### src/rtl/xpmwrap_arb_pkg.sv
// ---------------------------------------------------------------------------
// xpmwrap_arb_pkg
//   Shared types, constants and the round-robin pick function used by the
//   FIFO write-port arbiter (xpmwrap_fifo_wr_arb) and its round-robin
//   sub-module (xpmwrap_rr_arbiter).
//
//   arb_state_e : arbiter FSM state encoding
//   STAT_W      : width of each per-requester beat counter
//                 (XPMWRAP_ARB_STATS_EN builds only)
//   rr_pick()   : first set bit of 'valid' at or after 'ptr', wrapping
//                 modulo num_req
// ---------------------------------------------------------------------------
package xpmwrap_arb_pkg;

  typedef enum logic [1:0] {
    RST_HOLD = 2'd0,
    RST_WAIT = 2'd1,
    IDLE     = 2'd2,
    XFER     = 2'd3
  } arb_state_e;

  localparam int STAT_W   = 16;
  localparam int MAX_REQ  = 8;
  localparam int MAX_ID_W = 3;
  localparam int IDX_W    = MAX_ID_W + 1;

  // Searches ptr, ptr+1, ... modulo num_req. The index is one bit wider
  // than an id so that ptr+k cannot overflow before it is wrapped.
  // Returns 0 if nothing is valid; the caller qualifies the result with
  // an OR-reduction of the request vector.
  function automatic logic [MAX_ID_W-1:0] rr_pick(
    input logic [MAX_REQ-1:0]  valid,
    input logic [MAX_ID_W-1:0] ptr,
    input int                  num_req
  );
    logic [MAX_ID_W-1:0] win;
    logic                found;
    logic [IDX_W-1:0]    idx;
    win   = '0;
    found = 1'b0;
    for (int k = 0; k < MAX_REQ; k++) begin
      idx = {1'b0, ptr} + IDX_W'(k);
      if (idx >= IDX_W'(num_req)) idx = idx - IDX_W'(num_req);
      if ((k < num_req) && !found && valid[idx[MAX_ID_W-1:0]]) begin
        win   = idx[MAX_ID_W-1:0];
        found = 1'b1;
      end
    end
    return win;
  endfunction

endpackage

### src/rtl/xpmwrap_rr_arbiter.sv
// ---------------------------------------------------------------------------
// xpmwrap_rr_arbiter
//   Combinational round-robin pick over a request vector, plus the
//   registered round-robin pointer. On 'upd' the pointer moves to
//   upd_idx+1 (wrapping), so the requester just served gets the lowest
//   priority.
//
// Ports
//   clk, rst_n : clock, asynchronous active-low reset (pointer -> 0)
//   req        : eligible requesters
//   upd        : pointer update strobe
//   upd_idx    : index that was just served
//   pick_idx   : winner for the current pointer
//   pick_vld   : at least one requester is eligible
// ---------------------------------------------------------------------------
module xpmwrap_rr_arbiter
  import xpmwrap_arb_pkg::*;
#(
  parameter  int NUM_REQ = 4,
  localparam int ID_W    = $clog2(NUM_REQ)
) (
  input  logic               clk,
  input  logic               rst_n,
  input  logic [NUM_REQ-1:0] req,
  input  logic               upd,
  input  logic [ID_W-1:0]    upd_idx,
  output logic [ID_W-1:0]    pick_idx,
  output logic               pick_vld
);

  logic [ID_W-1:0] rr_ptr;

  assign pick_idx = ID_W'(rr_pick(MAX_REQ'(req), MAX_ID_W'(rr_ptr), NUM_REQ));
  assign pick_vld = |req;

  always_ff @(posedge clk or negedge rst_n) begin
    if (!rst_n) begin
      rr_ptr <= '0;
    end else if (upd) begin
      rr_ptr <= (upd_idx == ID_W'(NUM_REQ - 1)) ? '0 : upd_idx + ID_W'(1);
    end
  end

endmodule

### src/rtl/xpmwrap_fifo_wr_arb.sv
// ---------------------------------------------------------------------------
// xpmwrap_fifo_wr_arb
//   Round-robin arbiter sharing the write port of one xpmwrap_fifo_sync
//   among NUM_REQ valid/ready producers, all in the wr_clk domain. After
//   reset it pulses fifo_rst for RST_CYCLES cycles and waits for the FIFO
//   to leave wr_rst_busy before granting anyone. With PKT_MODE=1 a grant
//   is held until the beat carrying req_last is accepted.
//
// Optional build macro
//   XPMWRAP_ARB_STATS_EN : adds stat_beats, one saturating 16-bit
//                          accepted-beat counter per requester.
//
// Ports
//   wr_clk, rst_n          : clock, asynchronous active-low reset
//   req_valid/ready/last   : per-requester handshake and packet end
//   req_data               : requester i at [i*DATA_WIDTH +: DATA_WIDTH]
//   fifo_rst, fifo_wr_en,
//   fifo_din               : to the FIFO write side
//   fifo_full, fifo_prog_full,
//   fifo_wr_rst_busy       : from the FIFO write side
//   grant_id, grant_vld    : current grant (grant_vld high in XFER)
//   init_done              : FIFO reset sequence complete
//   stat_beats             : per-requester beat counters (stats build)
//
// State table
//   state    | meaning
//   RST_HOLD | fifo_rst high, counting RST_CYCLES
//   RST_WAIT | fifo_rst low, waiting (>=2 cycles) for wr_rst_busy to clear
//   IDLE     | arbitrating among eligible requesters (1-cycle bubble)
//   XFER     | grant_id owns the FIFO write port
// ---------------------------------------------------------------------------
module xpmwrap_fifo_wr_arb
  import xpmwrap_arb_pkg::*;
#(
  parameter  int NUM_REQ            = 4,
  parameter  int DATA_WIDTH         = 32,
  parameter  int PKT_MODE           = 1,
  parameter  int RST_CYCLES         = 4,
  parameter  int THROTTLE_PROG_FULL = 1,
  localparam int ID_W               = $clog2(NUM_REQ)
) (
  input  logic                          wr_clk,
  input  logic                          rst_n,
  input  logic [NUM_REQ-1:0]            req_valid,
  output logic [NUM_REQ-1:0]            req_ready,
  input  logic [NUM_REQ-1:0]            req_last,
  input  logic [NUM_REQ*DATA_WIDTH-1:0] req_data,
  output logic                          fifo_rst,
  output logic                          fifo_wr_en,
  output logic [DATA_WIDTH-1:0]         fifo_din,
  input  logic                          fifo_full,
  input  logic                          fifo_prog_full,
  input  logic                          fifo_wr_rst_busy,
  output logic [ID_W-1:0]               grant_id,
  output logic                          grant_vld,
  output logic                          init_done
`ifdef XPMWRAP_ARB_STATS_EN
  ,
  output logic [NUM_REQ*STAT_W-1:0]     stat_beats
`endif
);

  arb_state_e            state;
  logic [3:0]            rst_cnt;
  logic                  wait_min;
  logic [DATA_WIDTH-1:0] din_q;
  logic [DATA_WIDTH-1:0] gnt_data;
  logic [NUM_REQ-1:0]    elig;
  logic [ID_W-1:0]       pick_idx;
  logic                  pick_vld;
  logic                  pkt_end;
  logic                  rr_upd;
  logic                  port_open;

  // prog_full only gates new grants; an ongoing grant is never broken by it.
  assign elig = ((THROTTLE_PROG_FULL != 0) && fifo_prog_full) ? '0 : req_valid;

  assign gnt_data = req_data[grant_id*DATA_WIDTH +: DATA_WIDTH];

  // Ready is gated by the same terms as wr_en so a producer never sees a
  // beat accepted that the FIFO did not take.
  assign port_open = (state == XFER) && !fifo_full && !fifo_wr_rst_busy && !fifo_rst;

  always_comb begin
    req_ready = '0;
    if (port_open) req_ready[grant_id] = 1'b1;
  end

  assign fifo_wr_en = port_open && req_valid[grant_id];
  // Zero-latency data path that holds the last written word between writes.
  assign fifo_din   = fifo_wr_en ? gnt_data : din_q;

  assign pkt_end = (PKT_MODE == 0) || req_last[grant_id];
  assign rr_upd  = fifo_wr_en && pkt_end;

  xpmwrap_rr_arbiter #(
    .NUM_REQ (NUM_REQ)
  ) u_rr (
    .clk      (wr_clk),
    .rst_n    (rst_n),
    .req      (elig),
    .upd      (rr_upd),
    .upd_idx  (grant_id),
    .pick_idx (pick_idx),
    .pick_vld (pick_vld)
  );

  always_ff @(posedge wr_clk or negedge rst_n) begin
    if (!rst_n) begin
      state     <= RST_HOLD;
      fifo_rst  <= 1'b1;
      rst_cnt   <= '0;
      wait_min  <= 1'b0;
      grant_id  <= '0;
      grant_vld <= 1'b0;
      init_done <= 1'b0;
      din_q     <= '0;
    end else begin
      if (fifo_wr_en) din_q <= gnt_data;
      case (state)
        RST_HOLD: begin
          if (rst_cnt == 4'(RST_CYCLES - 1)) begin
            fifo_rst <= 1'b0;
            wait_min <= 1'b0;
            state    <= RST_WAIT;
          end else begin
            rst_cnt <= rst_cnt + 4'd1;
          end
        end
        RST_WAIT: begin
          // wait_min marks that the first RST_WAIT cycle has elapsed.
          if (wait_min && !fifo_wr_rst_busy) begin
            init_done <= 1'b1;
            state     <= IDLE;
          end else begin
            wait_min <= 1'b1;
          end
        end
        IDLE: begin
          if (fifo_wr_rst_busy) begin
            init_done <= 1'b0;
            wait_min  <= 1'b0;
            state     <= RST_WAIT;
          end else if (pick_vld) begin
            grant_id  <= pick_idx;
            grant_vld <= 1'b1;
            state     <= XFER;
          end
        end
        XFER: begin
          if (fifo_wr_rst_busy) begin
            init_done <= 1'b0;
            grant_vld <= 1'b0;
            wait_min  <= 1'b0;
            state     <= RST_WAIT;
          end else if (rr_upd) begin
            grant_vld <= 1'b0;
            state     <= IDLE;
          end
        end
        default: state <= RST_HOLD;
      endcase
    end
  end

`ifdef XPMWRAP_ARB_STATS_EN
  for (genvar g = 0; g < NUM_REQ; g++) begin : g_stat
    logic [STAT_W-1:0] beats_q;

    always_ff @(posedge wr_clk or negedge rst_n) begin
      if (!rst_n) begin
        beats_q <= '0;
      end else if (fifo_wr_en && (grant_id == ID_W'(g)) && (beats_q != '1)) begin
        beats_q <= beats_q + STAT_W'(1);
      end
    end

    assign stat_beats[g*STAT_W +: STAT_W] = beats_q;
  end
`endif

endmodule
### config.mk
export PLATFORM = ihp-sg13g2
export DESIGN_NAME = xpmwrap_fifo_wr_arb
export DESIGN_NICKNAME = d
export VERILOG_FILES = /design/src/rtl/xpmwrap_arb_pkg.sv /design/src/rtl/xpmwrap_rr_arbiter.sv /design/src/rtl/xpmwrap_fifo_wr_arb.sv
export SDC_FILE = /design/constraint.sdc
export NUM_CORES = 1
export LEC_CHECK = 0
export CAP_MARGIN = 10
export CORE_ASPECT_RATIO = 1.2
export CORE_MARGIN = 20
export CORE_UTILIZATION = 45
export DETAILED_ROUTE_END_ITERATION = 8
export DONT_BUFFER_PORTS = 1
export HOLD_SLACK_MARGIN = 0.06
export PLACE_DENSITY = 0.72
export SYNTH_ARGS = -nofsm -noshare
export SYNTH_HDL_FRONTEND = slang
export SYNTH_SLANG_ARGS = --single-unit
### constraint.sdc
create_clock -name wr_clk -period 1.3 [get_ports wr_clk]
set_input_delay 0.26 -clock wr_clk [delete_from_list [all_inputs] [get_ports wr_clk]]
set_output_delay 0.26 -clock wr_clk [all_outputs]
set_load 0.05 [all_outputs]
# After elaboration in Yosys (flattened, before gate mapping)
# Index checks and enable logic that the tools add are counted.
# W data, S select, Z words.
dict set report word_totals {
  reg_bits 46
  latchBits 0
  ram_bits 0
  rom_bits 0
  mem_count 0
}
dict set report classes {
  add_sub_neg 9
  n_mul 0
  n_div 0
  magnitude_cmp 10
  eq_ne 13
  shifts 1
  n_mux 47
  bitwise 2
  reduce_logical 28
}
# cell n
set op_table {}
lappend op_table {{$shiftx A128 B8 Y32} 1}
lappend op_table {{$mux W32} 1}
lappend op_table {{$mux W2} 11}
lappend op_table {{$mux W1} 18}
lappend op_table {{$lt A3 B4 Y1 const B} 4}
lappend op_table {{$bmux W1 S3} 4}
lappend op_table {{$ge A4 B3 Y1 const B} 3}
lappend op_table {{$mux W3} 4}
lappend op_table {{$logic_and A1 B1 Y1} 10}
lappend op_table {{$ne A2 B2 Y1 const B} 5}
lappend op_table {{$reduce_and A3 Y1} 3}
lappend op_table {{$sub A3 B3 Y3 const B} 3}
lappend op_table {{$mux W4} 2}
lappend op_table {{$pmux W2 S4} 1}
lappend op_table {{$reduce_and A4 Y1} 2}
lappend op_table {{$add A2 B2 Y3 const B} 2}
lappend op_table {{$eq A2 B2 Y1 const B} 3}
lappend op_table {{$logic_not A1 Y1} 6}
lappend op_table {{$ne A3 B3 Y1 const B} 2}
lappend op_table {{$add A4 B1 Y4 const B} 1}
lappend op_table {{$bmux W1 S2} 2}
lappend op_table {{$eq A4 B2 Y1 const B} 1}
lappend op_table {{$pmux W1 S2} 2}
lappend op_table {{$reduce_and A2 Y1} 2}
lappend op_table {{15 further kinds} 17}

# Depth between registers and ports, before layout
# Gate-level depths: netlist of run 1.
dict set report depth {
  word_depth 14
  mapped_depth 6
  ltp_nobuf 5
}

# Hierarchy
# From an unflattened synthesis of run 1, not the netlist that was laid out.
dict set report hier_totals {
  hier_cells 203
  hier_area_um2 5022.3
}
# module n_inst cells_each area_each_um2 seq_area_each_um2
set by_module_without_submodules {}
lappend by_module_without_submodules {xpmwrap_fifo_wr_arb 1 183 4739.2 2155.5}
lappend by_module_without_submodules {xpmwrap_rr_arbiter 1 20 283.0 98.0}

# Least setup slack after synthesis of run 1
# No wires, ideal clock.
dict set report synth_path {
  path_type {reg-to-output}
  start {reg grant_id[1]}
  end {out fifo_din[20]}
  arrival_time_ps 1246
  setup_slack_ps -206
  path_stages_with_launch 5
  n_path_buf 2
  path_cell_list {dfrbpq_1 buf_4 buf_2 mux4_1 mux2_1}
}
dict set report synth_between {
  elab_chain_len 4
}
# element line_no
set synth_lines {}
lappend synth_lines {{start, declared} xpmwrap_fifo_wr_arb.sv:54} ;# output logic [ID_W-1:0] grant_id,
lappend synth_lines {{start signal, assigned} xpmwrap_fifo_wr_arb.sv:145} ;# grant_id <= pick_idx;
lappend synth_lines {{parallel branches: the longest is 3 deep, another holds $shiftx A128 B8 Y32} --}
lappend synth_lines {{$mux W32 *} --}
lappend synth_lines {{end, declared} xpmwrap_fifo_wr_arb.sv:50} ;# output logic [DATA_WIDTH-1:0] fifo_din,
# Every way passes the cells marked *. The select of a mux whose other input is x is not followed.

# Worst setup path after layout of run 1
dict set report layout_path {
  start {reg grant_id[0]}
  end {out fifo_din[9]}
}
# Same word-level chain as after synthesis.

==> flow_summary_export.csv, run 1 <==
group,metric,value,unit
outcome,status,"complete, but fails checks",
outcome,violations,"negative setup slack",
place,pre_cts_slack,0.00944,ns
yosys,synth-seq-cells,46,
timing,finalCritPeriodShare,111,%
cells_and_area,fillers,558,
timing,setup_viol,35,
drt,drt_iter0_markers,59,
worst_setup_path,path_class,"flop to primary output",
timing,finalWorstSetupSlack,-0.149,ns
cells_and_area,nNetsFinal,395,
yosys,synth-simple-area-share,8.70,%
drt,totalWireLength,11900,microns
clock_tree,clk_latency,0.23,ns
cells_and_area,fin_area,6000,sq um
pwr,p_leak,363,nW
worst_setup_path,end_kind,"primary output",
worst_setup_path,cp_slowest_stage_delay,0.26,ns
clock_tree,numCtsBuffers,9,
worst_setup_path,rr_startpoint,"grant_id[0]",
global_route,overflow,0,
die,dieArea,21600,sq um
timing,rsz0062_at_grt,"true",
worst_setup_path,start_kind,"flop",
yosys,netlist_area,5130,sq um
pwr,combPwrFrac,48.9,%
place,placed_area,5480,sq um
clock_tree,root_buffer,"buf_4",
worst_setup_path,worstPathArrival,1.19,ns
yosys,ys_seq_area_share,43.9,%
worst_setup_path,required,1.04,ns
global_route,grt_first_pass_wirelength,16800,microns
cells_and_area,multi_input_comb_area,2700,sq um
worst_setup_path,critical_path.top_delay_family,"multiplexers",
timing,period_needed,1.45,ns
timing,slew_viol_final,0,
place,port-buffer-count,0,
drt,wire_per_inst,46.0,microns
die,start_util,46.6,%
pwr,switching_share,33.3,%
global_route,grtUsageTotal,7.34,%
yosys,yosys_warnings,1,
die,core_area,11000,sq um
clock_tree,clkTransAtPathRegs,0.05,ns
die,dieHeight,157,microns
drt,viasPerCell,7.17,
clock_tree,cts_buffer_depth,2,
yosys,synth_xor_area_share,0.566,%
min_path,min_path_type,"primary input to asynchronous set/reset pin",
place,gp_congestion,0.598,
pwr,seq_power_share,42.3,%
yosys,synth_mux_area_share,38.1,%
cells_and_area,antenna_cells,0,
drt,drc,0,
drt,drt.antenna.violating_nets,0,
global_route,grt_max_degree,47,
cells_and_area,regArea,2260,sq um
cells_and_area,area_delta_synth_final,17.1,%
worst_setup_path,crit_path_top_delay_cell,"mux2_2",
die,num_io_pins,183,
clock_tree,cts.sink_count,46,
timing,worst_pin_slew,0.254,ns
cells_and_area,final_util,54.6,%
worst_setup_path,r2r_end,"din_q[10]",
timing,drv_fanout,0,
flow_run,max-cap-violations,0,
clock_tree,htree_levels,3,
worst_setup_path,r2r_cells,6,
drt,dr.pass1.iters,4,
pwr,irDropWorstVdd,14.6,mV
yosys,synth_cell_type_count,30,
worst_setup_path,r2r_slack,0.13,ns
worst_setup_path,worstSetupStartpoint,"grant_id[0]",
worst_setup_path,cp_num_cells,5,
cells_and_area,drive_gt1_share,32.8,%
place,hpwl,9650,microns
timing,relSlewSlack,89.9,%
yosys,syn_avg_cell_area,24.8,sq um
yosys,synth_cells,207,
die,fp-row-count,30,
die,taps,0,
timing,finClkSkew,0.00469,ns
yosys,synth_comb_area_leader,"multiplexers",
yosys,synth_compound_area_share,3.96,%
global_route,first_global_vias,2044,
drt,vias,1857,
worst_setup_path,path_buf_inv,2,
pwr,clockPowerShare,8.8,%
pwr,p_sw,2.39,mW
die,die_w,137,microns
worst_setup_path,cp_common_cell,"buf_8",
yosys,synth.net_count,348,
worst_setup_path,crit_chain,"mux4_1 -> nand2_2 -> buf_8 -> buf_8 -> mux2_2",
clock_tree,cts_tree,"done",
worst_setup_path,crit_fanout,8,
pwr,p_int,4.79,mW
worst_setup_path,endpoint,"fifo_din[9]",
timing,fmax,0.690,GHz
pwr,power_density,1200,nW/um^2
timing,final_hold_viol_count,0,
global_route,antenna_found_initial,0,
[how the worst min path moves through the flow]
stage                          start    endpoint  slack, ns  cells past startpoint
floorplan                 rst_cnt[3]  rst_cnt[3]       0.27                      1
global placement          rst_cnt[3]  rst_cnt[3]       0.29                      1
detailed placement        rst_cnt[3]  rst_cnt[3]       0.30                      1
CTS                 fifo_wr_rst_busy    state[1]       0.07                      1
global route                   rst_n   din_q[20]       0.12                      0
finish                         rst_n   din_q[30]       0.13                      0
[metrics by stage]
| step | hold slack [ns] | power, mW | TNS [ns] | cells |
|---|---|---|---|---|
| 2_1_floorplan | 0.269 | 5.86 | 0 | 207 |
| 3_3_place_gp | 0.285 | 6.34 | 0 | 231 |
| 3_5_place_dp | 0.296 | 6.38 | 0 | 231 |
| 4_1_cts | 0.0686 | 7.12 | -4.97 | 251 |
| 5_1_grt | 0.121 | 7.49 | -6.81 | 259 |
| 6_report | 0.126 | 7.18 | -4.29 | 259 |
[power groups by stage]
stage	Combinational, mW	Sequential (mW)	Clock [mW]
after CTS	3.43	3.04	0.659
after detailed placement	3.33	3.05	0
final	3.51	3.04	0.632
after global placement	3.30	3.04	0
after global routing	3.69	3.08	0.712
after floorplan	2.84	3.02	0
[metal layers]
layer | track usage (%) | vias up | share of wire [%] | wire [microns]
Metal2 | 19.2 | 864 | 56 | 6670
Metal5 | 0 | - | 0 | 0
Metal1 | - | 967 | - | -
Metal4 | 0 | 0 | 0.81 | 97
Metal3 | 11.3 | 26 | 43 | 5150
[cells in the mapped netlist]
master	number	area (sq um)
nor2_1	8	58.1
inv_1	6	32.7
mux2_2	3	59.9
a21o_1	2	25.4
buf_8	5	118
o21ai_1	11	99.8
and3_1	1	12.7
nand3b_1	2	25.4
xnor2_1	1	14.5
nand2b_1	6	54.4
nand4_1	1	10.9
nor4_1	3	32.7
nor3_2	1	16.3
xor2_1	1	14.5
buf_4	3	43.5
dfrbpq_1	46	2250
nand2b_2	1	14.5
nor3_1	5	45.4
nor2b_2	1	12.7
nor2b_1	5	45.4
mux2_1	33	599
a221oi_1	1	14.5
nand2_1	7	50.8
a21oi_1	7	63.5
buf_2	2	18.1
nand3_1	3	27.2
mux4_1	34	1300
and2_1	2	18.1
buf_1	4	29.0
nand2_2	2	21.8
[cell type report]
cell class | count | area share, %
Multi-Input combinational cell | 141 | 45.0
Clock buffer | 14 | 2.78
Inverter | 6 | 0.574
Sequential cell | 46 | 37.7
Clock inverter | 2 | 0.181
Timing Repair Buffer | 50 | 13.8
[cells in the final DEF, fill, tap and decap left out, drive strengths merged]
cell type,count
a21o,2
a21oi,7
a221oi,1
and2,2
and3,1
buf,63
dfrbpq,46
dlygate4sd3,1
inv,8
mux2,36
mux4,34
nand2,9
nand2b,7
nand3,3
nand3b,2
nand4,1
nor2,8
nor2b,6
nor3,6
nor4,3
o21ai,11
xnor2,1
xor2,1
[state kept, by name, indices dropped and copies added, names as in the netlist, 2 cells and up]
| register | count |
|---|---|
| din_q | 32 |
| rst_cnt | 4 |
| grant_id | 2 |
| state | 2 |
| u_rr.rr_ptr | 2 |
[repair_timing]
action / in CTS / in global routing
gates resized for setup: 17 / 11
setup buffers: 4 / 8
endpoints found under the hold margin: 0 / 1
pin swaps: 0 / 2
hold buffers: 0 / 1
setup endpoints to repair: 37 / 37
[logic make-up (layout without fill, tap and decap cells)]
kind of cell	Yosys count	count (layout)
buffers and inverters	20	72
muxes	70	70
and+or+nand+nor	48	48
DFF	46	46
AOI/OAI and AO/OA	21	21
xor gates and xnor gates	2	2
Power figures use the tool's default switching activity.
==> inputs of run 2 (changes only) <==
- ABC_AREA: not set -> 1
- GPL_ROUTABILITY_DRIVEN: not set -> 0
- SLEW_MARGIN: not set -> 10
==> run 2 against run 1 <==
Combinational power is 45% higher. Critical endpoint is now fifo_din[4]. Via count is 62% higher. The flow still finishes with violations (negative setup slack). Global-route usage is 2.1 points higher. Power is 22% higher. Die area is 0.72% lower. Cell count is 83% higher. Count of clock-buffer cells in the layout is 1 lower. Largest power group unchanged. Critical path depth is 5 higher.
==> flow_summary_export.csv, run 2 <==
group,metric,value,unit
yosys,netlist_area,5080,sq um
drt,wire_per_inst,31.9,microns
timing,setup_tns,-7.07,ns
worst_setup_path,r2r_cells,12,
worst_setup_path,cp_common_cell,"nor2_2",
clock_tree,cts.sink_count,46,
drt,totalWireLength,15100,microns
pwr,p_int,5.47,mW
die,taps,0,
timing,fmax,0.647,GHz
timing,final_hold_viol_count,0,
pwr,irDropWorstVdd,11.5,mV
drt,dr.pass1.iters,4,
min_path,min_path_type,"primary input to asynchronous set/reset pin",
drt,viasPerCell,6.35,
timing,finalCritPeriodShare,119,%
worst_setup_path,end_kind,"primary output",
pwr,power.total,8.72,mW
cells_and_area,regMostFlops,"din_q",
drt,vias,3002,
worst_setup_path,cp_num_cells,10,
place,placed_area,6570,sq um
cells_and_area,final_common_cell,"a22oi_1",
die,dieArea,21400,sq um
yosys,synth_comb_area_leader,"simple AND/OR/NAND/NOR gates",
yosys,synth_mux_area_share,0,%
cells_and_area,largest_register_ffs,32,
cells_and_area,fin_area,7600,sq um
cells_and_area,drive_gt1_share,36.6,%
die,num_io_pins,183,
pwr,p_leak,296,nW
worst_setup_path,r2r_slack,0.04,ns
cells_and_area,layout_common_cells,"a22oi_1 (66), buf_8 (50), nand2_1 (48)",
flow_run,max-cap-violations,0,
clock_tree,hold_buffers,0,
outcome,violations,"negative setup slack",
yosys,synth_area_leaders,"dfrbpq_1 (44%), a22oi_1 (14%), nor2_1 (7.9%), nand2_1 (7.6%), a21oi_1 (6.1%)",
timing,drv_fanout,0,
worst_setup_path,cp_slowest_stage_delay,0.20,ns
clock_tree,clk_latency,0.23,ns
yosys,synth_common_cells,"a22oi_1 (66), nor2_1 (55), nand2_1 (53)",
drt,drt.antenna.violating_nets,0,
worst_setup_path,worstPathArrival,1.28,ns
die,die_w,137,microns
worst_setup_path,start_kind,"flop",
worst_setup_path,path_class,"flop to primary output",
worst_setup_path,crit_path_top_delay_cell,"dfrbpq_2",
global_route,grt_first_pass_wirelength,22300,microns
timing,worst_pin_slew,0.283,ns
clock_tree,root_buffer,"buf_4",
cells_and_area,final_util,69.4,%
die,dieHeight,156,microns
clock_tree,clkTransAtPathRegs,0.05,ns
worst_setup_path,r2r_end,"din_q[16]",
worst_setup_path,crit_fanout,7,
pwr,power_density,1150,nW/um^2
yosys,synth.net_count,501,
yosys,syn_avg_cell_area,14.1,sq um
drt,drc,0,
global_route,grt_max_degree,47,
cells_and_area,antenna_cells,0,
yosys,synth_most_common_cell,"a22oi_1",
worst_setup_path,crit_chain,"nand2_2 -> nor2_2 -> nand3b_1 -> nor2_2 -> buf_2 -> buf_8 -> buf_16 -> nor2_2 -> a21oi_2 -> buf_8",
die,start_util,46.4,%
pwr,switching_share,37.3,%
outcome,status,"complete, but fails checks",
timing,relSlewSlack,88.7,%
die,core_area,10900,sq um
cells_and_area,area_delta_synth_final,49.6,%
pwr,combPwrFrac,58.2,%
yosys,synth_top_area_share,44.4,%
worst_setup_path,required,1.04,ns
pwr,seq_power_share,34.7,%
yosys,synth_cells,360,
worst_setup_path,worstSetupStartpoint,"state[0]",
yosys,synth-simple-area-share,26.5,%
yosys,synth_compound_area_share,21.3,%
worst_setup_path,path_buf_inv,4,
pwr,clockPowerShare,7.1,%
clock_tree,cts_tree,"done",
clock_tree,htree_levels,3,
clock_tree,numCtsBuffers,9,
timing,finalWorstSetupSlack,-0.244,ns
global_route,antenna_found_initial,0,
global_route,overflow,0,
timing,rsz0062_at_grt,"true",
drt,drt_iter0_markers,160,
cells_and_area,nNetsFinal,610,
clock_tree,cts_buffer_depth,2,
place,hpwl,12000,microns
place,port-buffer-count,0,
yosys,synthFlopType,"dfrbpq_1",
timing,period_needed,1.54,ns
yosys,yosys.area.top_type,"dfrbpq_1",
yosys,yosys_warnings,1,
cells_and_area,reg.largest.list,"din_q: 32 flops, rst_cnt: 4 flops",
yosys,synth-seq-cells,46,
timing,finClkSkew,0.00449,ns
yosys,ys_seq_area_share,44.4,%
pwr,p_sw,3.26,mW
yosys,synth_xor_area_share,1.14,%
worst_setup_path,endpoint,"fifo_din[4]",
yosys,synth_cell_type_count,18,
worst_setup_path,critical_path.top_delay_family,"simple AND/OR/NAND/NOR gates",
worst_setup_path,rr_startpoint,"state[0]",
global_route,first_global_vias,2980,
die,fp-row-count,30,
global_route,grtUsageTotal,9.45,%
timing,slew_viol_final,0,
timing,setup_viol,35,
## run 2: worst min path at each step
stage          slack, ns  depth (start not counted)         end
2_1_floorplan       0.26                          1  rst_cnt[3]
3_3_place_gp        0.27                          1  rst_cnt[3]
3_5_place_dp        0.28                          1  rst_cnt[3]
4_1_cts             0.13                          0   din_q[23]
5_1_grt             0.11                          0   din_q[23]
6_report            0.13                          0   din_q[23]
## run 2: metal layers
metal   wire length [microns]  global-route usage [%]  up-vias
Metal1                      -                       -     1511
Metal2                   8390                    25.3     1404
Metal3                   6380                    14.2       87
Metal4                    306                       0        0
Metal5                      0                       0        -
## run 2: timing repair
action / CTS / global route
setup buffers: 26 / 13
resized for setup: 66 / 19
pin swaps: 6 / 2
hold endpoints to repair: 0 / 0
setup endpoints to repair: 37 / 42
## run 2: area by class of cell
cell class / count / area [sq um]
inverter: 14 / 81.6
fill: 505 / 3350
sequential: 46 / 2260
clock inverter: 2 / 10.9
multi-input combinational: 278 / 2800
clock buffer: 13 / 160
timing repair buffer: 120 / 2280
## run 2: logic make-up (layout without fill, tap and decap cells)
| group | count (synthesis) | in the layout |
|---|---|---|
| simple gates | 168 | 168 |
| compound gates | 106 | 106 |
| flops | 46 | 46 |
| buf+inv | 36 | 149 |
| xor+xnor | 4 | 4 |
## run 2: metrics by stage
step | cells | setup slack [ns] | hold slack [ns]
finish | 473 | -0.244 | 0.128
global route | 473 | -0.343 | 0.109
global placement | 434 | -0.0422 | 0.270
floorplan | 360 | -0.0635 | 0.260
detailed placement | 434 | -0.0729 | 0.282
CTS | 473 | -0.231 | 0.129
## run 2: power groups by stage
stage                     clock, mW  combinational (mW)  sequential, mW
final                         0.618                5.08            3.03
after global routing          0.688                5.42            3.06
after CTS                     0.635                5.01            3.01
after detailed placement          0                4.68            3.00
after global placement            0                4.59            2.98
after floorplan                   0                2.66            3.01
==> inputs of run 3 (changes only) <==
- MAX_ROUTING_LAYER: not set -> Metal4
==> run 3 against run 2 <==
The flow still finishes with violations (negative setup slack). Sequential power about the same. Power is essentially flat. First-iteration DRC count down 18%. Fmax increased by 0.27%. Non-clock buffer count unchanged. Global-route usage up 3.8 points. Register-to-register slack barely moved. Via count down 0.93%. Clock power is essentially flat. Worst hold slack hardly changed.
==> flow_summary_export.csv, run 3 (synthesized netlist as in run 2, its figures left out) <==
group,metric,value,unit
outcome,status,"complete, but fails checks",
outcome,violations,"negative setup slack",
die,taps,0,
timing,setup_viol,35,
pwr,power_density,1150,nW/um^2
min_path,min_path_type,"primary input to asynchronous set/reset pin",
pwr,irDropWorstVdd,11.4,mV
cells_and_area,layout_common_cells,"a22oi_1 (66), buf_8 (50), nand2_1 (48)",
global_route,first_global_vias,2984,
global_route,overflow,0,
drt,wire_per_inst,31.8,microns
cells_and_area,drive_gt1_share,36.8,%
clock_tree,cts.sink_count,46,
timing,finClkSkew,0.00493,ns
cells_and_area,area_delta_synth_final,49.7,%
die,num_io_pins,183,
cells_and_area,regMostFlops,"din_q",
global_route,grt_first_pass_wirelength,22400,microns
timing,fmax,0.649,GHz
clock_tree,clk_latency,0.23,ns
die,dieArea,21400,sq um
timing,drv_fanout,0,
worst_setup_path,cp_common_cell,"nor2_2",
place,port-buffer-count,0,
drt,vias,2974,
pwr,seq_power_share,34.7,%
drt,drc,0,
global_route,antenna_found_initial,0,
worst_setup_path,crit_chain,"nand2_2 -> nor2_2 -> nand3b_1 -> nor2_2 -> buf_2 -> buf_8 -> buf_16 -> nor2_2 -> a21oi_2 -> buf_8",
pwr,power.total,8.73,mW
worst_setup_path,r2r_cells,12,
timing,finalCritPeriodShare,118,%
worst_setup_path,crit_fanout,7,
worst_setup_path,cp_num_cells,10,
timing,rsz0062_at_grt,"true",
die,die_w,137,microns
cells_and_area,fin_area,7600,sq um
clock_tree,htree_levels,3,
timing,slew_viol_final,0,
die,start_util,46.4,%
clock_tree,numCtsBuffers,9,
timing,finalWorstSetupSlack,-0.240,ns
cells_and_area,nNetsFinal,610,
drt,totalWireLength,15000,microns
timing,setup_tns,-6.94,ns
flow_run,max-cap-violations,0,
pwr,clockPowerShare,7.1,%
drt,drt_iter0_markers,131,
timing,worst_pin_slew,0.283,ns
worst_setup_path,worstPathArrival,1.28,ns
clock_tree,cts_tree,"done",
clock_tree,root_buffer,"buf_4",
clock_tree,clkTransAtPathRegs,0.05,ns
worst_setup_path,end_kind,"primary output",
worst_setup_path,cp_slowest_stage_delay,0.20,ns
worst_setup_path,path_buf_inv,4,
clock_tree,cts_buffer_depth,2,
pwr,combPwrFrac,58.3,%
worst_setup_path,path_class,"flop to primary output",
cells_and_area,final_common_cell,"a22oi_1",
worst_setup_path,critical_path.top_delay_family,"simple AND/OR/NAND/NOR gates",
die,dieHeight,156,microns
timing,final_hold_viol_count,0,
pwr,switching_share,37.4,%
pwr,p_int,5.47,mW
die,fp-row-count,30,
cells_and_area,largest_register_ffs,32,
global_route,grtUsageTotal,13.3,%
pwr,p_sw,3.27,mW
die,core_area,10900,sq um
place,hpwl,12000,microns
drt,dr.pass1.iters,4,
drt,drt.antenna.violating_nets,0,
timing,relSlewSlack,88.7,%
drt,viasPerCell,6.29,
timing,period_needed,1.54,ns
place,pre_cts_slack,-0.0729,ns
timing,holdWs,0.128,ns
worst_setup_path,required,1.04,ns
cells_and_area,antenna_cells,0,
pwr,p_leak,296,nW
cells_and_area,reg.largest.list,"din_q: 32 flops, rst_cnt: 4 flops",
place,placed_area,6570,sq um
global_route,grt_max_degree,47,
worst_setup_path,start_kind,"flop",
worst_setup_path,crit_path_top_delay_cell,"dfrbpq_2",
-- run 3: worst paths after layout --
path,from,end,slack [ns]
hold / removal,rst_n,din_q[23],0.13
min in group wr_clk,fifo_wr_rst_busy,init_done,0.20
setup / recovery,state[0],fifo_din[4],-0.24
max in group asynchronous,rst_n,din_q[2],1.13
hold reg to reg,rst_cnt[3],rst_cnt[3],0.29
setup reg to reg,state[0],din_q[16],0.03
-- run 3: routing by layer --
metal / up-vias / wire length [microns] / track usage, %
Metal5: - / 0 / -
Metal4: 0 / 267 / 0
Metal3: 72 / 6390 / 14.1
Metal2: 1392 / 8380 / 25.4
Metal1: 1510 / - / -
-- run 3: power by group through the flow --
stage                     clock network [mW]  registers (mW)  logic, mW
after detailed placement                   0            3.00       4.68
after global placement                     0            2.98       4.59
after floorplan                            0            3.01       2.66
final                                  0.617            3.03       5.09
after CTS                              0.635            3.01       5.01
after global routing                   0.690            3.06       5.42
-- run 3: timing repair --
item                                    in CTS  in global routing
endpoints found under the setup margin      37                 42
pin swaps                                    6                  3
gates resized for setup                     66                 19
hold buffers                                 0                  0
setup buffers                               26                 13
-- run 3: area by class of cell --
type	instances	area, sq um
fillers	503	3340
inverters	14	81.6
clock inverters	2	10.9
repair buffers	120	2290
multi-input cells	278	2800
flip-flops and latches	46	2260
clock buffers	13	160
-- run 3: metrics by stage --
stage | util (%) | cells
after floorplan | - | 360
after global routing | 69.5 | 473
after CTS | 68.3 | 473
after global placement | 60.1 | 434
final | 69.5 | 473
after detailed placement | 60.1 | 434
